<file path="src/rtl/ram_readback_if.sv">
// Signal bundle between ram_readback, its RAM read port and the word consumer.
// Handshake: a word on dout/dout_idx transfers on a rising edge where dout_valid and dout_ready are both 1;
// once raised, dout_valid and its payload hold until that edge, and dout_ready has no effect while dout_valid is 0.
interface ram_readback_if #(
    parameter int ADDR_W = 6,
    parameter int DATA_W = 32
) ();
    logic              start;
    logic [ADDR_W-1:0] addrb;
    logic [DATA_W-1:0] doutb;
    logic [DATA_W-1:0] dout;
    logic [ADDR_W-1:0] dout_idx;
    logic              dout_valid;
    logic              dout_ready;
    logic              busy;
    logic              done;
    logic              chk_err;
    logic [ADDR_W-1:0] err_idx;
    logic [2:0]        fsm_state;

    modport master (
        input  start, doutb, dout_ready,
        output addrb, dout, dout_idx, dout_valid, busy, done, chk_err, err_idx, fsm_state
    );

    modport slave (
        output start, doutb, dout_ready,
        input  addrb, dout, dout_idx, dout_valid, busy, done, chk_err, err_idx, fsm_state
    );
endinterface

</file>
<file path="src/rtl/ram_readback.sv">
// Reads words 0..DEPTH-1 from a one-cycle-latency RAM, streams them out over a valid/ready port
// and flags the first word that breaks the Fibonacci rule word[i] = word[i-1] + word[i-2].
module ram_readback #(
    parameter int DEPTH  = 32,
    parameter int ADDR_W = 6,
    parameter int DATA_W = 32
) (
    input  logic           clk,
    input  logic           rst,
    ram_readback_if.master bus
);

    typedef enum logic [2:0] {
        S_IDLE = 3'd0,
        S_RD   = 3'd1,
        S_CAP  = 3'd2,
        S_OUT  = 3'd3,
        S_DONE = 3'd4
    } state_t;

    localparam logic [ADDR_W-1:0] LAST_IDX = ADDR_W'(DEPTH - 1);
    localparam logic [ADDR_W-1:0] FIRST_CHK = ADDR_W'(2);

    state_t            state, state_nxt;
    logic [ADDR_W-1:0] idx;
    logic [DATA_W-1:0] p1, p2;
    logic [DATA_W-1:0] fib_sum;
    logic              accept, hs, last, fib_bad;

    assign accept  = (state == S_IDLE) && bus.start;
    assign hs      = (state == S_OUT) && bus.dout_valid && bus.dout_ready;
    assign last    = (idx == LAST_IDX);
    // Sum is truncated to DATA_W so the check is modulo 2^DATA_W.
    assign fib_sum = p1 + p2;
    assign fib_bad = (idx >= FIRST_CHK) && (bus.dout != fib_sum);

    always_ff @(posedge clk or posedge rst) begin
        if (rst) state <= S_IDLE;
        else     state <= state_nxt;
    end

    always_comb begin
        state_nxt = state;
        case (state)
            S_IDLE:  if (bus.start) state_nxt = S_RD;
            S_RD:    state_nxt = S_CAP;
            S_CAP:   state_nxt = S_OUT;
            S_OUT:   if (hs) state_nxt = last ? S_DONE : S_RD;
            S_DONE:  state_nxt = S_IDLE;
            default: state_nxt = S_IDLE;
        endcase
    end

    always_comb begin
        bus.busy      = (state != S_IDLE);
        bus.done      = (state == S_DONE);
        bus.fsm_state = state;
    end

    always_ff @(posedge clk or posedge rst) begin
        if (rst) begin
            idx            <= '0;
            bus.addrb      <= '0;
            bus.dout       <= '0;
            bus.dout_idx   <= '0;
            bus.dout_valid <= 1'b0;
            bus.chk_err    <= 1'b0;
            bus.err_idx    <= '0;
            p1             <= '0;
            p2             <= '0;
        end else begin
            if (accept) begin
                idx         <= '0;
                bus.addrb   <= '0;
                bus.chk_err <= 1'b0;
                bus.err_idx <= '0;
            end
            if (state == S_CAP) begin
                bus.dout       <= bus.doutb;
                bus.dout_idx   <= idx;
                bus.dout_valid <= 1'b1;
            end
            if (hs) begin
                bus.dout_valid <= 1'b0;
                p2             <= p1;
                p1             <= bus.dout;
                // The last word leaves idx/addrb parked at DEPTH-1.
                if (!last) begin
                    idx       <= idx + 1'b1;
                    bus.addrb <= idx + 1'b1;
                end
                if (fib_bad && !bus.chk_err) begin
                    bus.chk_err <= 1'b1;
                    bus.err_idx <= idx;
                end
            end
        end
    end

endmodule

</file>
<file path="src/flat_wrapper.sv">
// flat-port wrapper written by rule: the top's interface ports become plain ports
module ram_readback_flat 
#(
    parameter int DEPTH  = 32,
    parameter int ADDR_W = 6,
    parameter int DATA_W = 32
)
  (clk, rst, bus_start, bus_doutb, bus_dout_ready, bus_addrb, bus_dout, bus_dout_idx, bus_dout_valid, bus_busy, bus_done, bus_chk_err, bus_err_idx, bus_fsm_state);
  ram_readback_if #(.ADDR_W(ADDR_W), .DATA_W(DATA_W)) bus_i ();
  input  logic clk;
  input  logic rst;
  input wire logic [$bits(bus_i.start)-1:0] bus_start;
  input wire logic [$bits(bus_i.doutb)-1:0] bus_doutb;
  input wire logic [$bits(bus_i.dout_ready)-1:0] bus_dout_ready;
  output wire logic [$bits(bus_i.addrb)-1:0] bus_addrb;
  output wire logic [$bits(bus_i.dout)-1:0] bus_dout;
  output wire logic [$bits(bus_i.dout_idx)-1:0] bus_dout_idx;
  output wire logic [$bits(bus_i.dout_valid)-1:0] bus_dout_valid;
  output wire logic [$bits(bus_i.busy)-1:0] bus_busy;
  output wire logic [$bits(bus_i.done)-1:0] bus_done;
  output wire logic [$bits(bus_i.chk_err)-1:0] bus_chk_err;
  output wire logic [$bits(bus_i.err_idx)-1:0] bus_err_idx;
  output wire logic [$bits(bus_i.fsm_state)-1:0] bus_fsm_state;
  assign bus_i.start = bus_start;
  assign bus_i.doutb = bus_doutb;
  assign bus_i.dout_ready = bus_dout_ready;
  assign bus_addrb = bus_i.addrb;
  assign bus_dout = bus_i.dout;
  assign bus_dout_idx = bus_i.dout_idx;
  assign bus_dout_valid = bus_i.dout_valid;
  assign bus_busy = bus_i.busy;
  assign bus_done = bus_i.done;
  assign bus_chk_err = bus_i.chk_err;
  assign bus_err_idx = bus_i.err_idx;
  assign bus_fsm_state = bus_i.fsm_state;
  ram_readback #(.DEPTH(DEPTH), .ADDR_W(ADDR_W), .DATA_W(DATA_W)) u_core (.clk(clk), .rst(rst), .bus(bus_i));
endmodule
</file>
<file path="config.mk">
export PLATFORM = asap7
export DESIGN_NAME = ram_readback_flat
export DESIGN_NICKNAME = d
export VERILOG_FILES = /design/src/rtl/ram_readback_if.sv /design/src/rtl/ram_readback.sv /design/src/flat_wrapper.sv
export SDC_FILE = /design/constraint.sdc
export NUM_CORES = 1
export LEC_CHECK = 0
export BUFFER_PORTS_ARGS = -buffer_cell BUFx4_ASAP7_75t_R
export CORE_ASPECT_RATIO = 1.5
export CORE_MARGIN = 1
export CORE_UTILIZATION = 35
export CORNER = BC
export CTS_BUF_LIST = BUFx4_ASAP7_75t_R
export CTS_CLUSTER_SIZE = 14
export DETAILED_ROUTE_END_ITERATION = 12
export SKIP_CTS_REPAIR_TIMING = 1
export SYNTH_ARGS = -nofsm -noshare
export SYNTH_HDL_FRONTEND = slang
export SYNTH_SLANG_ARGS = --single-unit
</file>
<file path="constraint.sdc">
# times in ps, capacitances in fF
create_clock -name clk -period 579 [get_ports clk]
set_clock_uncertainty 10 [all_clocks]
set_input_delay 57.9 -clock clk [delete_from_list [all_inputs] [get_ports clk]]
set_output_delay 57.9 -clock clk [all_outputs]
set_load 5 [all_outputs]
</file>
* Word level (Yosys, flattened, before mapping)
Index checks and enable logic that the tools add are counted.
W data, S select, Z words.
** Word-level totals
- Register bits after elaboration :: 125
- Memory bits (writable) :: 0
- Memories kept :: 0
- Output and inout port bits :: 57
- Input bits :: 36
- Word-level logic and storage cells :: 49
- Latch bits :: 0
- ROM bits :: 0
** Operators by class
- Multiplexer cells :: 18
- Divide/modulo/power cells :: 0
- Add/subtract/negate cells :: 2
- $lt $le $gt $ge :: 1
- Eq/ne operators :: 8
- Bitwise logic cells :: 0
- Multipliers :: 0
- Reductions and logical operators :: 10
- Shifts and indexed selects :: 0
** Operator list (count)
- $mux W6 :: 9
- $add A32 B32 Y32 :: 1
- $ne A32 B32 Y1 :: 1
- $pmux W3 S4 :: 1
- $mux W3 :: 3
- $add A6 B1 Y6 const B :: 1
- $eq A3 B2 Y1 const B :: 2
- $eq A6 B5 Y1 const B :: 1
- $ge A6 B2 Y1 const B :: 1
- $logic_and A1 B1 Y1 :: 5
- $mux W1 :: 5
- $eq A3 B1 Y1 const B :: 1
- $eq A3 B3 Y1 const B :: 1
- $logic_not A3 Y1 :: 1
- $reduce_bool A3 Y1 :: 1
- $ne A2 B1 Y1 const B :: 1
- $ne A2 B2 Y1 const B :: 1
- $reduce_and A2 Y1 :: 1
- $reduce_bool A2 Y1 :: 1
- $logic_not A1 Y1 :: 1

* Longest topological paths before layout
Gate-level depths: netlist of run 1.
- Depth in word-level cells :: 6
- Gate-level depth with buffers :: 13
- Mapped depth without buffers :: 13

* Worst setup path after synthesis of run 1
Ideal clock, no wire load.
- Path kind :: reg2reg
- From :: register u_core.p2[0]
- To :: register, netlist name u_core.bus.err_idx[2]
- Stages on the path, launching flop included :: 14
- Slack :: 158.3 ps
- Path buffers :: 0
- Arrival :: 396.1 ps
- Data required time :: 554.3 ps
- Period minus slack after synthesis :: 420.7 ps
- Library setup time :: 14.7 ps
- Path through :: DFFASRHQNx1 -> NOR2x1 -> FAx1 -> XOR2x2 -> XNOR2x2 -> OR3x1 -> OR5x1 -> OR4x1 -> OR5x1 -> OR5x1 -> OR5x1 -> OR5x2 -> NAND2x2 -> AO21x2
** Between the ends
- Longest elaborated chain between the ends :: 6
** RTL lines
- start, declared :: RTL line ram_readback.sv:26 : logic [DATA_W-1:0] p1, p2;
- start signal, assigned :: RTL line ram_readback.sv:85 : p2 <= p1;
- $add A32 B32 Y32 :: RTL line ram_readback.sv:34 : assign fib_sum = p1 + p2;
- $ne A32 B32 Y1 :: RTL line ram_readback.sv:35 : assign fib_bad = (idx >= FIRST_CHK) && (bus.dout != fib_sum);
- $logic_and A1 B1 Y1 :: RTL line ram_readback.sv:35
- $logic_and A1 B1 Y1 :: RTL line ram_readback.sv:92 : if (fib_bad && !bus.chk_err) begin
- $mux W6 :: RTL line ram_readback.sv:92
- $mux W6 :: RTL line ram_readback.sv:83 : if (hs) begin
No other way between the ends.
A chain may end at the register's enable or synchronous reset.

* Worst setup path in the final report of run 1
- From :: register u_core.p1[0]
- To :: register, netlist name u_core.bus.err_idx[2]
** Between the ends
- Longest elaborated chain between the ends :: 6
** RTL lines
- start, declared :: RTL line ram_readback.sv:26
- start signal, assigned :: RTL line ram_readback.sv:86 : p1 <= bus.dout;
- $add A32 B32 Y32 :: RTL line ram_readback.sv:34
- $ne A32 B32 Y1 :: RTL line ram_readback.sv:35
- $logic_and A1 B1 Y1 :: RTL line ram_readback.sv:35
- $logic_and A1 B1 Y1 :: RTL line ram_readback.sv:92
- $mux W6 :: RTL line ram_readback.sv:92
- $mux W6 :: RTL line ram_readback.sv:83
No other way between the ends.

==> results.sh, run 1 <==
export IMPL_crit_type="register to register"
export IMPL_finalHoldViolations=0
export IMPL_drc_errors=0
export IMPL_post_place_cells=1218
export IMPL_cts_root_buf="BUFx4"
export IMPL_globalRoute_totalOverflow=0
export IMPL_area_growth_pct=15.9
export IMPL_coreArea_um2=352
export IMPL_status="finished clean"
export IMPL_clk_latency_ps=60
export IMPL_path_clk_slew_ps=19
export IMPL_wl_per_cell_um=2.13
export IMPL_syn_area_um2=125
export IMPL_maxSlewViolCount=0
export IMPL_grt_setup_unrepaired="no"
export IMPL_io_pins=93
export IMPL_fmax_mhz=2240
export IMPL_cts_buffers=17
export IMPL_tns_ps=0
export IMPL_ys_flop_type="DFFASRHQNx1"
export IMPL_crit_chain="NOR2x1 -> FAx1 -> XOR2x2 -> XNOR2x2 -> OR3x1 -> OR5x1 -> OR4x1 -> OR5x1 -> OR5x1 -> OR5x1 -> OR5x2 -> NAND2x2 -> AO21x2"
export IMPL_clockBufferDepth=2
export IMPL_drive_above_1_share_pct=42.5
export IMPL_ys_types=45
export IMPL_post_route_period_util_pct=77.1
export IMPL_final_nets=1104
export IMPL_ys_seq_area_share_pct=38.0
export IMPL_use_m4_pct=1.97
export IMPL_antenna_cells=0
export IMPL_grt_first_pass_wirelength_um=4190
export IMPL_die_h_um=25.1
export IMPL_finalSetupViolCount=0
export IMPL_clock_sinks=125
export IMPL_slowest_delay_ps=57
export IMPL_maxCapViolCount=0
export IMPL_synth_top_area_share_pct=38.0
export IMPL_cp_common_cell="OR5x1"
export IMPL_globalRoutem2Util_pct=15.8
export IMPL_arrival_ps=482
export IMPL_ant_nets=0
export IMPL_grt_use_total_pct=7.54
export IMPL_viasPerCell=6.81
export IMPL_dieArea_um2=437
export IMPL_m3_usage_pct=16.4
export IMPL_cp_num_buf_inv=0
export IMPL_slew_headroom_pct=35.5
export IMPL_first_global_vias=7889
export IMPL_ys_seq_elements=125
export IMPL_critPathCaptureType="register"
export IMPL_power_density_nw_per_um2=19500
export IMPL_die_w_um=17.4
export IMPL_leakage_nw=83.0
export IMPL_yosys_warnings=1
export IMPL_rows=85
export IMPL_drt_pass1_iter_count=4
export IMPL_io_buffers=92
export IMPL_grt_start_max_net_pins=80
export IMPL_route_vias_total=8518
export IMPL_initial_core_util_pct=35.4
export IMPL_hold_class="primary input to asynchronous set/reset pin"
export IMPL_yosys_top_cells_area="DFFASRHQNx1, OA21x2, XNOR2x2"
export IMPL_crit_fanout=7
export IMPL_gp_congestion=0.559
export IMPL_final_cell_mix="DFFASRHQNx1, TIEHIx1, BUFx4"
export IMPL_drt_total_wl_um=2660
export IMPL_htree_levels=4
export IMPL_syn_avg_cell_area_um2=0.141
export IMPL_tightestPinTransition_ps=206
export IMPL_drtIter0Drc=293
export IMPL_min_period_ps=447
export IMPL_crit_slowest_cell="DFFASRHQNx1"
export IMPL_cts_tree="done"
export IMPL_postSynthCellCount=882
export IMPL_async_flop_share_pct=100
export IMPL_place_detailed_hpwl_um=2010
export IMPL_required_ps=614
export IMPL_yosysTopAreaCell="DFFASRHQNx1"
export IMPL_ir_worst_vdd_mv=3.37
export IMPL_busiest_layer="M3"
export IMPL_layout_cells_non_filler=1250
export IMPL_cp_start_kind="register"
export IMPL_crit_family="simple AND/OR/NAND/NOR gates"
==> report_power, final <==
| part | switching, mW | total, mW | internal [mW] |
|---|---|---|---|
| clock network | 0.147 | 0.239 | 0.0913 |
| logic | 0.862 | 1.84 | 0.976 |
| registers | 0.197 | 0.740 | 0.543 |
==> sequential cells by signal, indices dropped and copies added, names as in the netlist <==
register and cells:
u_core.bus.fsm_state 3, u_core.bus.err_idx 6, u_core.bus.addrb 6, u_core.bus.dout 32
u_core.p1 32, u_core.p2 32, u_core.idx 6, u_core.bus.dout_idx 6
u_core.bus.dout_valid 1, u_core.bus.chk_err 1
==> per-layer routing <==
layer	vias up	wire [um]
M4	73	141
M2	4918	993
M7	-	0
M1	3212	-
M5	0	71
M3	315	1460
M6	0	0
==> cell usage after synthesis, types with 4 or more instances <==
master / instances
OR3x1: 28
XOR2x2: 27
AO211x2: 4
BUFx2: 42
OR4x1: 11
AOI211x1: 8
AO21x1: 18
XNOR2x2: 47
BUFx3: 9
OR2x2: 55
NOR2x1: 23
AND3x1: 24
DFFASRHQNx1: 125
MAJx2: 24
NAND2x1: 64
OAI22x1: 5
AND4x1: 13
AOI21x1: 36
AO221x1: 10
OR5x1: 7
XNOR2x1: 7
AND2x2: 52
OA22x2: 5
OAI21x1: 25
INVx1: 80
NOR3x1: 4
OA21x2: 95
OA211x2: 9
==> layout make-up <==
| cell class | instances | area, um2 |
|---|---|---|
| Clock buffer | 18 | 1.84 |
| Clock inverter | 14 | 1.94 |
| Fill cell | 1829 | 208 |
| Inverter | 81 | 3.59 |
| Multi-Input combinational cell | 621 | 69.3 |
| Sequential cell | 125 | 47.4 |
| Tap cell | 170 | 4.96 |
| Tie cell | 125 | 5.47 |
| Timing Repair Buffer | 96 | 9.86 |
==> worst paths after layout <==
path | from | end | slack (ps) | cells after the start
hold reg to reg | u_core.bus.addrb[5] | u_core.bus.addrb[5] | 28 | 1
min in group clk | bus_doutb[17] | u_core.bus.dout[17] | 15 | 3
max in group asynchronous | rst | u_core.p2[25] | 440 | 3
setup / recovery | u_core.p1[0] | u_core.bus.err_idx[2] | 132 | 13
setup reg to reg | u_core.p1[0] | u_core.bus.err_idx[2] | 132 | 13
hold / removal | rst | u_core.bus.dout[5] | 4 | 2
==> stage by stage <==
stage / utilization [%] / area, um2 / setup slack [ps] / total power [mW] / hold slack [ps]
final: 41.0 / 144 / 132 / 2.82 / 4.03
after floorplan: - / 130 / 158 / 2.35 / 26.9
after detailed placement: 39.9 / 141 / 137 / 2.59 / 28.3
after CTS: 41.0 / 144 / 133 / 2.83 / 4.09
after global routing: 41.0 / 144 / 117 / 2.92 / 1.07
after global placement: 39.9 / 141 / 143 / 2.59 / 28.2
==> kinds of logic after synthesis <==
family | after synthesis | synth area share, %
xor+xnor | 81 | 10.5
simple gates | 289 | 21.2
buf+inv | 135 | 6.30
fa+ha+maj | 25 | 2.69
other cells | 1 | 0.0351
flops | 125 | 38.0
compound gates | 226 | 21.2
Power figures use the tool's default switching activity.
==> run 2: changes to the inputs <==
==> constraint.sdc (replaced) <==
# times in ps, capacitances in fF
create_clock -name clk -period 400 [get_ports clk]
set_clock_uncertainty 10 [all_clocks]
set_input_delay 40 -clock clk [delete_from_list [all_inputs] [get_ports clk]]
set_output_delay 40 -clock clk [all_outputs]
set_load 5 [all_outputs]
==> results.sh, run 2 (synthesis gave the netlist of run 1 again) <==
export IMPL_coreArea_um2=352
export IMPL_grt_use_total_pct=7.62
export IMPL_slew_headroom_pct=43.6
export IMPL_cp_start_kind="register"
export IMPL_holdWs_ps=11.1
export IMPL_maxSlewViolCount=0
export IMPL_cts_buffers=17
export IMPL_wl_per_cell_um=2.06
export IMPL_leakage_nw=87.6
export IMPL_dp_worst_setup_slack_ps=2.32
export IMPL_finalSetupViolCount=5
export IMPL_dieArea_um2=437
export IMPL_die_w_um=17.4
export IMPL_gp_congestion=0.561
export IMPL_arrival_ps=434
export IMPL_finalInstanceArea_um2=150
export IMPL_required_ps=432
export IMPL_final_core_util_pct=42.6
export IMPL_clk_latency_ps=58
export IMPL_drt_total_wl_um=2730
export IMPL_cts_tree="done"
export IMPL_crit_fanout=7
export IMPL_ant_nets=0
export IMPL_maxCapViolCount=0
export IMPL_hold_class="primary input to register"
export IMPL_globalRoute_totalOverflow=0
export IMPL_grt_first_pass_wirelength_um=4220
export IMPL_p_total_mw=4.17
export IMPL_drt_pass1_iter_count=4
export IMPL_first_global_vias=7962
export IMPL_clockBufferDepth=2
export IMPL_critPathCaptureType="register"
export IMPL_drtIter0Drc=182
export IMPL_rows=85
export IMPL_antenna_cells=0
export IMPL_ir_worst_vdd_mv=5.16
export IMPL_path_clk_slew_ps=20
export IMPL_min_period_ps=402
export IMPL_drc_errors=0
export IMPL_worst_slack_ps=-2.48
export IMPL_clock_sinks=125
export IMPL_viasPerCell=6.58
export IMPL_failed_checks="setup timing"
export IMPL_grt_start_max_net_pins=65
export IMPL_route_vias_total=8717
export IMPL_drive_above_1_share_pct=46.2
export IMPL_post_route_period_util_pct=101
export IMPL_fmax_mhz=2480
export IMPL_cts_root_buf="BUFx4"
export IMPL_initial_core_util_pct=35.4
export IMPL_crit_type="register to register"
export IMPL_die_h_um=25.1
export IMPL_status="finished with violations"
export IMPL_final_nets=1180
export IMPL_final_cell_mix="DFFASRHQNx1, TIEHIx1, BUFx4"
export IMPL_grt_setup_unrepaired="yes"
export IMPL_area_growth_pct=20.3
export IMPL_placed_cell_area_um2=144
export IMPL_place_detailed_hpwl_um=2080
export IMPL_power_density_nw_per_um2=27800
export IMPL_htree_levels=4
export IMPL_tightestPinTransition_ps=181
export IMPL_reg_largest_list="u_core.bus.dout (32), u_core.p1 (32), u_core.p2 (32)"
export IMPL_io_buffers=92
export IMPL_finalHoldViolations=0
export IMPL_io_pins=93
## run 2: changes by cell type in the layout (fill, tap and decap cells not counted)
cell / change
INVx4: +4
CKINVDCx6p67: -1
CKINVDCx5p33: -2
BUFx6f: +2
INVx5: +1
INVx2: +2
BUFx2: +34
INVx3: -5
BUFx3: +40
## run 2: path summary, 6_finish.rpt
path | startpoint | end | slack (ps) | cells after the start
setup / recovery | u_core.p1[0] | u_core.bus.err_idx[5] | -2 | 13
hold / removal | bus_doutb[21] | u_core.bus.dout[21] | 11 | 4
setup reg to reg | u_core.p1[0] | u_core.bus.err_idx[5] | -2 | 13
hold reg to reg | u_core.bus.addrb[0] | u_core.bus.addrb[0] | 29 | 1
max in group asynchronous | rst | u_core.bus.dout[29] | 278 | 4
min in group asynchronous | rst | u_core.bus.dout[7] | 11 | 3
## run 2: power by group
part / switching [mW] / internal (mW)
registers: 0.209 / 0.786
clock network: 0.201 / 0.127
logic: 1.36 / 1.49
## run 2: final cells by class
type | count | area [um2]
clock buffers | 18 | 1.84
clock inverters | 13 | 1.15
fillers | 1813 | 202
inverters | 81 | 3.59
multi-input cells | 621 | 69.3
flip-flops and latches | 125 | 47.4
well taps | 170 | 4.96
tie cells | 125 | 5.47
repair buffers | 172 | 16.1
## run 2: critical path, cell delays in order, from the launching register on
cell and delay (ps):
DFFASRHQNx1 47, NOR2x1 15, FAx1 26, XOR2x2 31, XNOR2x2 24, OR3x1 18, OR5x1 26, OR4x1 23
OR5x1 28, OR5x1 27, OR5x1 27, OR5x2 44, AO221x1 30, OAI21x1 6
## run 2: per-stage QoR
stage          TNS, ps  std cells
2_1_floorplan   -0.849       1006
5_1_grt          -75.6       1325
4_1_cts          -9.92       1290
3_5_place_dp         0       1259
6_report         -7.75       1325
3_3_place_gp         0       1259
## run 2: routing by layer
layer,vias to the layer above,routed length [um],part of all wire (%),track usage (%)
M6,0,0,0,0
M5,0,68,2.5,2.02
M7,-,0,0,0
M4,71,138,5.1,2.06
M1,3361,-,-,-
M3,312,1510,55,17.0
M2,4973,1010,37,15.6
==> run 3: changes to the inputs <==
--- a/config.mk
+++ b/config.mk
@@ -6,7 +6,6 @@
 export NUM_CORES = 1
 export LEC_CHECK = 0
 export BUFFER_PORTS_ARGS = -buffer_cell BUFx4_ASAP7_75t_R
-export CORE_ASPECT_RATIO = 1.5
 export CORE_MARGIN = 1
 export CORE_UTILIZATION = 35
 export CORNER = BC
==> results.sh, run 3 (synthesis gave the netlist of run 1 again) <==
export IMPL_wl_m2_um=1160
export IMPL_grt_first_pass_wirelength_um=4210
export IMPL_finalSetupViolCount=5
export IMPL_clk_latency_ps=58
export IMPL_rows=69
export IMPL_hold_class="primary input to asynchronous set/reset pin"
export IMPL_drt_pass1_iter_count=3
export IMPL_grt_use_total_pct=7.66
export IMPL_die_w_um=20.9
export IMPL_antenna_cells=0
export IMPL_drc_errors=0
export IMPL_failed_checks="setup timing"
export IMPL_wl_m4_um=189
export IMPL_fillCellCount=1836
export IMPL_die_h_um=20.9
export IMPL_layout_cells_non_filler=1300
export IMPL_drtIter0Drc=137
export IMPL_route_vias_total=8971
export IMPL_place_detailed_hpwl_um=2000
export IMPL_cp_start_kind="register"
export IMPL_grt_start_max_net_pins=56
export IMPL_htree_levels=4
export IMPL_worst_slack_ps=-3.02
export IMPL_cts_root_buf="BUFx4"
export IMPL_maxSlewViolCount=0
export IMPL_area_growth_pct=19.9
export IMPL_coreArea_um2=350
export IMPL_holdWs_ps=10.8
export IMPL_tightestPinTransition_ps=178
export IMPL_final_nets=1186
export IMPL_io_pins=93
export IMPL_tns_ps=-12.7
export IMPL_dp_worst_setup_slack_ps=1.90
export IMPL_cts_tree="done"
export IMPL_status="finished with violations"
export IMPL_maxCapViolCount=0
export IMPL_arrival_ps=435
export IMPL_gp_congestion=0.582
export IMPL_wl_m3_um=1310
export IMPL_path_clk_slew_ps=19
export IMPL_critPathCaptureType="register"
export IMPL_dieArea_um2=435
export IMPL_initial_core_util_pct=35.6
export IMPL_drive_above_1_share_pct=46.6
export IMPL_final_cell_mix="DFFASRHQNx1, TIEHIx1, BUFx4"
export IMPL_slew_headroom_pct=44.3
export IMPL_cts_buffers=17
export IMPL_post_route_period_util_pct=101
export IMPL_ant_nets=0
export IMPL_leakage_nw=88.0
export IMPL_viasPerCell=6.90
export IMPL_grt_setup_unrepaired="yes"
export IMPL_post_place_cells=1233
export IMPL_crit_type="register to register"
export IMPL_first_global_vias=8012
export IMPL_reg_largest_list="u_core.bus.dout (32), u_core.p1 (32), u_core.p2 (32)"
export IMPL_io_buffers=92
export IMPL_power_density_nw_per_um2=27900
export IMPL_min_period_ps=403
export IMPL_wl_per_cell_um=2.10
export IMPL_crit_fanout=7
export IMPL_fmax_mhz=2480
export IMPL_required_ps=432
export IMPL_clockBufferDepth=2
export IMPL_finalHoldViolations=0
export IMPL_globalRoute_totalOverflow=0
export IMPL_drt_total_wl_um=2730
export IMPL_ir_worst_vdd_mv=4.66
export IMPL_clock_sinks=125
[run 3: power breakdown]
group	internal (mW)	leakage, nW	switching, mW
combinational	1.50	70.7	1.36
sequential	0.786	15.2	0.204
clock	0.121	2.14	0.204
total	2.41	88.0	1.76
[run 3: through the flow]
stage	cell area, um2	power, mW	util (%)
5_1_grt	149	4.33	42.7
4_1_cts	147	4.18	41.9
3_3_place_gp	144	3.86	41.1
3_5_place_dp	144	3.86	41.1
6_report	149	4.17	42.7
2_1_floorplan	130	3.40	-
[run 3: critical path, stage by stage (launching register included)]
cell and delay [ps]:
DFFASRHQNx1 46, NOR2x1 15, FAx1 26, XOR2x2 31, XNOR2x2 24, OR3x1 18
OR5x1 27, OR4x1 23, OR5x1 28, OR5x1 29, OR5x1 28, OR5x2 44
AO221x1 29, OAI21x1 6
[run 3: path summary, 6_finish.rpt]
path | from | to | slack [ps] | cells after the start
min in group clk | bus_doutb[19] | u_core.bus.dout[19] | 12 | 4
worst min register to register | u_core.bus.addrb[4] | u_core.bus.addrb[4] | 28 | 1
worst max-delay path | u_core.p1[0] | u_core.bus.err_idx[4] | -3 | 13
worst min-delay path | rst | u_core.bus.dout[5] | 11 | 4
max in group asynchronous | rst | u_core.p2[23] | 276 | 5
worst max register to register | u_core.p1[0] | u_core.bus.err_idx[4] | -3 | 13
[run 3: area by class of cell]
class                   instances  area [um2]  area share (%)
well taps                     138        4.02            2.69
multi-input cells             621        69.3            46.4
clock buffers                  17        1.74            1.16
flip-flops and latches        125        47.4            31.7
repair buffers                178        16.6            11.1
clock inverters                15        1.20           0.800
inverters                      81        3.60            2.41
tie cells                     125        5.47            3.66
[run 3: routing by layer]
| layer | share of wire (%) | global-route usage [%] |
|---|---|---|
| M3 | 48 | 14.7 |
| M2 | 43 | 18.5 |
| M6 | 0 | 0 |
| M7 | 0 | 0 |
| M5 | 2.5 | 2.00 |
| M4 | 6.9 | 2.33 |
